### config.mk
export PLATFORM = asap7
export DESIGN_NAME = pc_sequencer
export DESIGN_NICKNAME = d
export VERILOG_FILES = /design/src/rtl/gumnut_pkg.sv /design/src/rtl/stk_depth_ctr.sv /design/src/rtl/pc_sequencer.sv
export SDC_FILE = /design/constraint.sdc
export NUM_CORES = 1
export LEC_CHECK = 0
export BUFFER_PORTS_ARGS = -buffer_cell BUFx2_ASAP7_75t_R
export CAP_MARGIN = 20
export CORE_AREA = 1.5 1.5 11.9 9
export CORNER = BC
export DETAILED_ROUTE_END_ITERATION = 12
export DIE_AREA = 0 0 13.4 10.5
export PLACE_DENSITY = 0.81
export SLEW_MARGIN = 25
export SYNTH_ARGS = -nofsm -noshare
export SYNTH_HDL_FRONTEND = slang
export SYNTH_SLANG_ARGS = --single-unit
### constraint.sdc
# times in ps, capacitances in fF
create_clock -name clk -period 284 [get_ports clk]
set_input_delay 0 -clock clk [delete_from_list [all_inputs] [get_ports clk]]
set_output_delay 0 -clock clk [all_outputs]
set_load 0.5 [all_outputs]
### src/rtl/gumnut_pkg.sv
// Shared types and defaults for the Gumnut program-counter sequencer.
package gumnut_pkg;

  typedef logic [11:0] addr_t;

  typedef enum logic [1:0] {
    S_FETCH = 2'd0,
    S_EXEC  = 2'd1,
    S_RET   = 2'd2,
    S_INT   = 2'd3
  } state_t;

  localparam addr_t DEF_RESET_VEC = 12'h000;
  localparam addr_t DEF_INT_VEC   = 12'h001;

  // Return-address stack depth tracked by the sequencer.
  localparam logic [3:0] STK_MAX = 4'd8;

  // Sequential successor; wraps 12'hFFF -> 12'h000.
  function automatic addr_t pc_inc(input addr_t pc);
    return pc + 12'd1;
  endfunction

endpackage

### src/rtl/stk_depth_ctr.sv
// Shadow depth counter for the external return-address stack.
// Saturates at 0 and STK_MAX; any push at full or pop at empty latches err_o.
module stk_depth_ctr
  import gumnut_pkg::*;
(
  input  logic clk,
  input  logic rst_n,
  input  logic cen_i,
  input  logic push_i,
  input  logic pop_i,
  output logic err_o
);

  logic [3:0] depth_q, depth_d;
  logic       err_q, err_d;

  // Next depth with saturation; the error flag is sticky until reset.
  always_comb begin
    depth_d = depth_q;
    err_d   = err_q;
    if (push_i) begin
      if (depth_q == STK_MAX) err_d = 1'b1;
      else                    depth_d = depth_q + 4'd1;
    end else if (pop_i) begin
      if (depth_q == 4'd0) err_d = 1'b1;
      else                 depth_d = depth_q - 4'd1;
    end
  end

  // Depth and error registers, advanced only on enabled cycles.
  always_ff @(posedge clk or negedge rst_n) begin
    if (!rst_n) begin
      depth_q <= 4'd0;
      err_q   <= 1'b0;
    end else if (cen_i) begin
      depth_q <= depth_d;
      err_q   <= err_d;
    end
  end

  assign err_o = err_q;

endmodule

### src/rtl/pc_sequencer.sv
// Program-counter sequencer: fetch/execute control flow, call/return and
// single-level interrupt entry for the Gumnut core.
//
// state   | meaning
// S_FETCH | inst_req_o high, waiting for inst_ack_i
// S_EXEC  | resolve next PC (held while stall_i)
// S_RET   | stk_pop_o high, load popped address from stk_pc_i
// S_INT   | int_ack_o high, enter INT_VEC with interrupts disabled
//
// Strobes are registered: they are high during the cycle after the
// S_EXEC decision, so stk_pc_o is registered alongside stk_push_o.
// A ret instruction never takes an interrupt; its next PC is only known
// in S_RET.
module pc_sequencer
  import gumnut_pkg::*;
#(
  parameter logic [11:0] RESET_VEC = DEF_RESET_VEC,
  parameter logic [11:0] INT_VEC   = DEF_INT_VEC
) (
  input  logic        clk,
  input  logic        rst_n,
  input  logic        cen_i,
  input  logic        inst_ack_i,
  input  logic        stall_i,
  input  logic        jmp_i,
  input  logic        jsb_i,
  input  logic        ret_i,
  input  logic        reti_i,
  input  logic        br_taken_i,
  input  logic        enai_i,
  input  logic        disi_i,
  input  logic [11:0] target_i,
  input  logic        int_req_i,
  input  logic [11:0] stk_pc_i,
  output logic [11:0] pc_o,
  output logic        inst_req_o,
  output logic        stk_push_o,
  output logic        stk_pop_o,
  output logic [11:0] stk_pc_o,
  output logic        int_ack_o,
  output logic        stk_err_o
);

  state_t state_q, state_d;
  addr_t  pc_q, pc_d;
  addr_t  saved_pc_q, saved_pc_d;
  addr_t  stk_pc_q, stk_pc_d;
  logic   int_en_q, int_en_d;
  logic   push_q, push_d;
  logic   pop_q, pop_d;
  logic   ack_q, ack_d;
  addr_t  next_pc;
  logic   int_take;

  // Next-state, next-PC and strobe decisions for the enabled edge.
  always_comb begin
    state_d    = state_q;
    pc_d       = pc_q;
    saved_pc_d = saved_pc_q;
    stk_pc_d   = stk_pc_q;
    int_en_d   = int_en_q;
    push_d     = 1'b0;
    pop_d      = 1'b0;
    ack_d      = 1'b0;
    next_pc    = pc_inc(pc_q);
    int_take   = 1'b0;
    case (state_q)
      S_FETCH: if (inst_ack_i) state_d = S_EXEC;
      S_EXEC: begin
        if (!stall_i) begin
          if (reti_i) begin
            next_pc = saved_pc_q;
          end else if (ret_i) begin
            pop_d = 1'b1;
          end else if (jsb_i) begin
            push_d   = 1'b1;
            stk_pc_d = pc_inc(pc_q);
            next_pc  = target_i;
          end else if (jmp_i || br_taken_i) begin
            next_pc = target_i;
          end
          if (reti_i || enai_i) int_en_d = 1'b1;
          if (disi_i)           int_en_d = 1'b0;
          int_take = int_en_q && int_req_i && !reti_i && !enai_i && !pop_d;
          if (pop_d) begin
            state_d = S_RET;
          end else if (int_take) begin
            saved_pc_d = next_pc;
            pc_d       = next_pc;
            ack_d      = 1'b1;
            state_d    = S_INT;
          end else begin
            pc_d    = next_pc;
            state_d = S_FETCH;
          end
        end
      end
      S_RET: begin
        pc_d    = stk_pc_i;
        state_d = S_FETCH;
      end
      S_INT: begin
        int_en_d = 1'b0;
        pc_d     = INT_VEC;
        state_d  = S_FETCH;
      end
      default: state_d = S_FETCH;
    endcase
  end

  // FSM and registered outputs; everything holds while cen_i is low.
  always_ff @(posedge clk or negedge rst_n) begin
    if (!rst_n) begin
      state_q    <= S_FETCH;
      pc_q       <= RESET_VEC;
      saved_pc_q <= 12'h000;
      stk_pc_q   <= 12'h000;
      int_en_q   <= 1'b0;
      push_q     <= 1'b0;
      pop_q      <= 1'b0;
      ack_q      <= 1'b0;
    end else if (cen_i) begin
      state_q    <= state_d;
      pc_q       <= pc_d;
      saved_pc_q <= saved_pc_d;
      stk_pc_q   <= stk_pc_d;
      int_en_q   <= int_en_d;
      push_q     <= push_d;
      pop_q      <= pop_d;
      ack_q      <= ack_d;
    end
  end

  stk_depth_ctr u_depth (
    .clk    (clk),
    .rst_n  (rst_n),
    .cen_i  (cen_i),
    .push_i (push_d),
    .pop_i  (pop_d),
    .err_o  (stk_err_o)
  );

  assign pc_o       = pc_q;
  assign inst_req_o = (state_q == S_FETCH);
  assign stk_push_o = push_q;
  assign stk_pop_o  = pop_q;
  assign stk_pc_o   = stk_pc_q;
  assign int_ack_o  = ack_q;

endmodule

Yosys cells after proc, flatten, opt, wreduce, memory -nomap -nowiden
Index checks and enable logic that the tools add are counted.
{ "op_classes": {"n_div": 0, "mux": 39, "add_sub_neg": 3, "n_reduce_logical": 23, "shift": 0, "magnitude_cmp": 0, "eq_ne": 11, "n_bitwise": 4, "n_mul": 0} }
{ "ops": {"columns": ["cell", "n"], "rows": [
  ["$mux 12", 6],
  ["$pmux 12 s3", 1],
  ["$mux 1", 22],
  ["$mux 4", 4],
  ["$reduce_and 4->1", 4],
  ["$add 12x1->12 const B", 1],
  ["$ne 2x2->1 const B", 5],
  ["$mux 2", 4],
  ["$pmux 2 s3", 1],
  ["$reduce_and 6->1", 1],
  ["$reduce_bool 2->1", 3],
  ["$reduce_and 5->1", 1],
  ["$add 4x1->4 const B", 1],
  ["$eq 2x2->1 const B", 2],
  ["$eq 4x4->1 const B", 1],
  ["$logic_and 1x1->1", 4],
  ["$logic_not 4->1", 1],
  ["$not 1->1", 4],
  ["$sub 4x1->4 const B", 1],
  ["$logic_not 1->1", 3],
  ["$ne 3x3->1 const B", 1],
  ["$reduce_and 3->1", 1],
  ["$reduce_bool 3->1", 1],
  ["$eq 2x1->1 const B", 1],
  ["5 further kinds", 6]
]} }
{ "totals": {"memories": 0, "input_bits": 37, "out_inout_bits": 29, "elab_cells": 90, "register_bits": 47, "latchBits": 0, "ram_bits": 0, "mem_bits_ro": 0} }

Logic depth before layout (Yosys ltp)
{ "logic_depth": {"depth_word": 10, "mapped_depth": 10, "depth_no_buf": 8} }

Modules after synthesis
A second synthesis with hierarchy kept.
{ "hier_totals": {"hier_cells": 306, "hier_area_um2": 42.282} }
{ "by_module_without_submodules": {"columns": ["mod", "seq_area_each_um2", "cells_each", "instances", "area_per_inst_um2"], "rows": [
  ["pc_sequencer", 15.921, 273, 1, 37.296],
  ["stk_depth_ctr", 1.895, 33, 1, 4.986]
]} }

Least setup slack after synthesis
No wires, ideal clock.
{ "synth_timing": {"path_kind": "reg-to-reg", "startpoint": "register state_q[1]", "endpoint": "register u_depth.depth_q[3]", "n_path_buf": 2, "setup_ps": 14.7, "synth_period_minus_slack_ps": 239.1, "path_stages_with_launch": 11, "arrival_time_ps": 224.4, "required_time_ps": 269.3, "slack_ps": 44.9, "cell_sequence": "DFFASRHQNx1 -> BUFx6f -> INVx2 -> OR5x1 -> BUFx3 -> INVx1 -> FAx1 -> FAx1 -> XOR2x2 -> AOI211x1 -> XNOR2x2"} }
{ "synth_between": {"elab_chain_len": 4, "word_cells_on_any_way": 8, "classes_between": "3 x eq/ne; 3 x mux; 2 x reduce/logical"} }
{ "synth_rtl": {"columns": ["item", "line", "source"], "rows": [
  ["from (decl)", "pc_sequencer.sv:44", "state_t state_q, state_d;"],
  ["from (signal assigned)", "pc_sequencer.sv:123", "state_q <= state_d;"],
  ["$eq 2x1->1 *", "pc_sequencer.sv:67", "case (state_q)"],
  ["$mux 1 *", "pc_sequencer.sv:67", null],
  ["net push_d", "pc_sequencer.sv:49", "logic push_q, push_d;"],
  ["$ne 2x2->1 (no line) or $reduce_bool 2->1 (tied branches)", null, null],
  ["$reduce_and 4->1 (no line)", null, null],
  ["to (signal assigned)", "stk_depth_ctr.sv:36", "depth_q <= depth_d;"],
  ["to (decl)", "stk_depth_ctr.sv:14", "logic [3:0] depth_q, depth_d;"]
]} }
Mark *: on every way through the listed nets, which the timed path passes. The rest lies on a longest branch.
A chain may end at the register's enable or synchronous reset.

Worst setup path in the final report
{ "layout_timing": {"startpoint": "register state_q[0]", "endpoint": "register u_depth.depth_q[3]"} }
The elaborated chain is that of the path after synthesis.

==> out/qor.yml <==
outcome:
  status: "finished, final reports clean"
timing:
  max_freq_mhz: 3930
  finalCritPeriodShare_pct: 89.6
  setup_viol: 0
  maxSlewViolCount: 0
  grt_setup_unrepaired: "false"
  clock_skew_ps: 4.48
  worstMarginPinSlew_ps: 96.5
  min_period_ps: 254
  fin_ws_ps: 29.5
  final.setup.tns_ps: 0
  hold_viol: 0
  max-slew-margin-rel_pct: 69.8
drt:
  via_per_inst: 6.71
  ant_nets: 0
  route.detailed.drc: 0
  routed_wl_um: 971
  detail_route.wl_per_cell_um: 1.92
  firstDrtPassIters: 4
  num_vias: 3393
  first_iter_violations: 95
worst_setup_path:
  critPathArrivalTime_ps: 284
  r2r_cells: 7
  reg2reg_from: "state_q[0]"
  crit_family: "flip-flops"
  crit_path_end_kind: "flop"
  cpMostUsedCell: "FAx1"
  cp.required_ps: 314
  r2r-end: "u_depth.depth_q[3]"
  cpMaxStageDelayCell: "DFFASRHQNx1"
  worst_setup_path_start_kind: "flop"
  r2r_slack_ps: 30
  max_stage_delay_ps: 64
  path_cells: "OR5x1 > INVx1 > FAx1 > FAx1 > XOR2x2 > AOI211x1 > XNOR2x2"
  cp_num_buf_inv: 1
  crit_fanout: 8
  crit_type: "reg2reg"
clocking:
  clk_path_buf_depth: 2
  ctsRootBufferMaster: "BUFx2"
  clk_latency_ps: 42
  ctsResizeCount: 0
  cts_buffers: 5
  clock_sinks: 47
  clk_pin_slew_ps: 32
  cts_setup_buffers: 0
  cts_max_level: 2
  cts_tree: "done"
power_and_ir_drop:
  pwr_density_cell_mw_per_mm2: 19500
  p_sw_uw: 369
  ir_drop_mv: 7.32
  swShare_pct: 35.8
  p_int_uw: 662
  p_seq_share_pct: 40.5
  p_comb_share_pct: 46.3
  power_leakage_nw: 26.9
  power_frac_clock_pct: 13.2
floorplan:
  die_y_um: 10.5
  rows: 27
  core_um2: 75.6
  die_area_um2: 141
  die_width_um: 13.4
  initial_core_util_pct: 54.4
  ios: 66
placement:
  pre_cts_slack_ps: 35.7
  io_buffers: 65
  routabilityCongestion: 0.552
  place_hpwl_um: 732
final_layout:
  area_growth_pct: 28.4
  antennaDiodeCount: 0
  final_layout_size_suffix_gt1_share_pct: 41.2
  nNetsFinal: 490
synth:
  synthCells: 292
  syn_avg_cell_area_um2: 0.141
  yosysTopAreaCellShare_pct: 43.3
  yosysWarnings: 1
  synthTopCellsByArea: "DFFASRHQNx1 (43%), AO21x1 (5.7%), NAND2x1 (5.7%), OA21x2 (4.7%), INVx1 (4.3%)"
  synth_seq_area_share_pct: 43.3
  ys_types: 35
  ys_ff_latch: 47
  yosys.area.top_type: "DFFASRHQNx1"
  netlist_area_um2: 41.1
global_routing:
  grt_pass1_vias: 3059
  grt_remaining_overflow: 0
  grt_pass1_wl_um: 1520
  grt_max_degree: 29
  track_usage_pct: 8.37
run:
  drv_cap: 0
worst_hold_path:
  holdCritPathClass: "in2async"
[metal layers]
layer / wire length, µm / GRT usage [%] / share of wire (%)
M2: 342 / 20.3 / 35
M3: 434 / 15.4 / 45
M4: 143 / 2.53 / 15
M5: 49 / 2.75 / 5.0
M6: 0 / 0 / 0
M7: 0 / 0 / 0
[placed cells by master, fill, tap and decap left out, drive strengths merged]
| cell | netlist | routed |
|---|---|---|
| AOI211 | 3 | 3 |
| OA31 | 1 | 1 |
| AND2 | 16 | 16 |
| AOI21 | 6 | 6 |
| INV | 41 | 42 |
| OR3 | 13 | 13 |
| OR5 | 2 | 2 |
| XOR2 | 2 | 2 |
| OAI22 | 1 | 1 |
| NOR2 | 3 | 3 |
| AND4 | 1 | 1 |
| AO31 | 1 | 1 |
| XNOR2 | 9 | 9 |
| OA21 | 19 | 19 |
| OA211 | 4 | 4 |
| DFFASRHQN | 47 | 47 |
| OAI21 | 9 | 9 |
| AO21 | 28 | 28 |
| OR4 | 4 | 4 |
| AO221 | 12 | 12 |
| BUF | 17 | 130 |
| AO32 | 3 | 3 |
| TIEHI | 1 | 47 |
| NAND2 | 27 | 27 |
| FA | 2 | 2 |
| AND3 | 17 | 17 |
| OR2 | 3 | 3 |
[how the worst max path moves through the flow]
stage | from | end | slack, ps | depth (start not counted)
floorplan | state_q[1] | u_depth.depth_q[3] | 45 | 10
global placement | state_q[0] | u_depth.depth_q[3] | 44 | 7
detailed placement | state_q[0] | u_depth.depth_q[3] | 36 | 7
CTS | state_q[0] | u_depth.depth_q[3] | 31 | 7
global route | state_q[0] | u_depth.depth_q[3] | 22 | 7
finish | state_q[0] | u_depth.depth_q[3] | 30 | 7
[state kept, by name, indices dropped and copies added (netlist names)]
register	count
u_depth.err_o	1
stk_push_o	1
int_ack_o	1
state_q	2
saved_pc_q	12
pc_o	12
int_en_q	1
stk_pop_o	1
u_depth.depth_q	4
stk_pc_o	12
[what timing repair did]
| action | 4_1_cts | 5_1_grt |
|---|---|---|
| endpoints found under the hold margin | 71 | 1 |
| hold buffers | 53 | 1 |
| setup endpoints to repair | 0 | 0 |
[synth_stat cells]
cell type and instances:
NOR2x1 3, BUFx4f 2, OR5x1 2, AO21x1 27, AO221x2 1, FAx1 2
AND3x1 17, OA31x2 1, OR3x1 12, XNOR2x2 5, AOI211x1 3, AO32x1 3
OR2x2 3, BUFx6f 4, AOI21x1 6, NAND2x1 27, AND2x2 16, INVx1 40
BUFx2 7, XNOR2x1 4, DFFASRHQNx1 47, AO31x2 1, OR4x1 4, AO221x1 11
AO21x2 1, TIEHIx1 1, BUFx3 4, INVx2 1, OAI22x1 1, OAI21x1 9
XOR2x2 2, AND4x1 1, OA21x2 19, OA211x2 4, OR3x2 1
[cell type report]
cell class                 count  area, µm²
clock buffer                   7      0.671
clock inverter                 1     0.0875
fill                         422       22.8
inverter                      41       1.81
multi-input combinational    186       19.8
sequential                    47       17.8
tap                           54       1.57
tie                           47       2.06
timing repair buffer         123       9.03
[through the flow]
| stage | cell area (µm²) | hold WS, ps | std cells | utilization [%] | total power, mW |
|---|---|---|---|---|---|
| floorplan | 43.1 | -16.9 | 338 | - | 0.741 |
| global placement | 48.1 | 13.7 | 444 | 63.6 | 0.859 |
| detailed placement | 48.1 | 13.7 | 444 | 63.6 | 0.867 |
| CTS | 52.7 | 0.0897 | 505 | 69.8 | 1.03 |
| global route | 52.8 | 0.720 | 506 | 69.8 | 1.07 |
| finish | 52.8 | 2.81 | 506 | 69.8 | 1.03 |
[cells by family (layout without fill, tap and decap cells)]
group	Yosys count	count (layout)	share of synthesized area, %
XOR/XNOR	11	11	4.43
flip-flops	47	47	43.3
AO/OA/AOI/OAI	87	87	24.0
other	1	47	0.106
buffers and inverters	58	172	8.48
AND/OR/NAND/NOR	86	86	18.7
adder cells (fa/ha/maj)	2	2	0.993
[power by group through the flow]
stage / sequential, mW / clock (mW) / combinational [mW]
after floorplan: 0.414 / 0 / 0.328
after global placement: 0.423 / 0 / 0.437
after detailed placement: 0.425 / 0 / 0.442
after CTS: 0.417 / 0.137 / 0.476
after global routing: 0.423 / 0.143 / 0.500
final: 0.417 / 0.136 / 0.478
[worst register-to-register path, stage by stage (launching register included)]
cell	delay, ps
DFFASRHQNx1	64
OR5x1	53
INVx1	20
FAx1	20
FAx1	24
XOR2x2	30
AOI211x1	8
XNOR2x2	24
No activity file was read; power rests on OpenSTA's default activity.
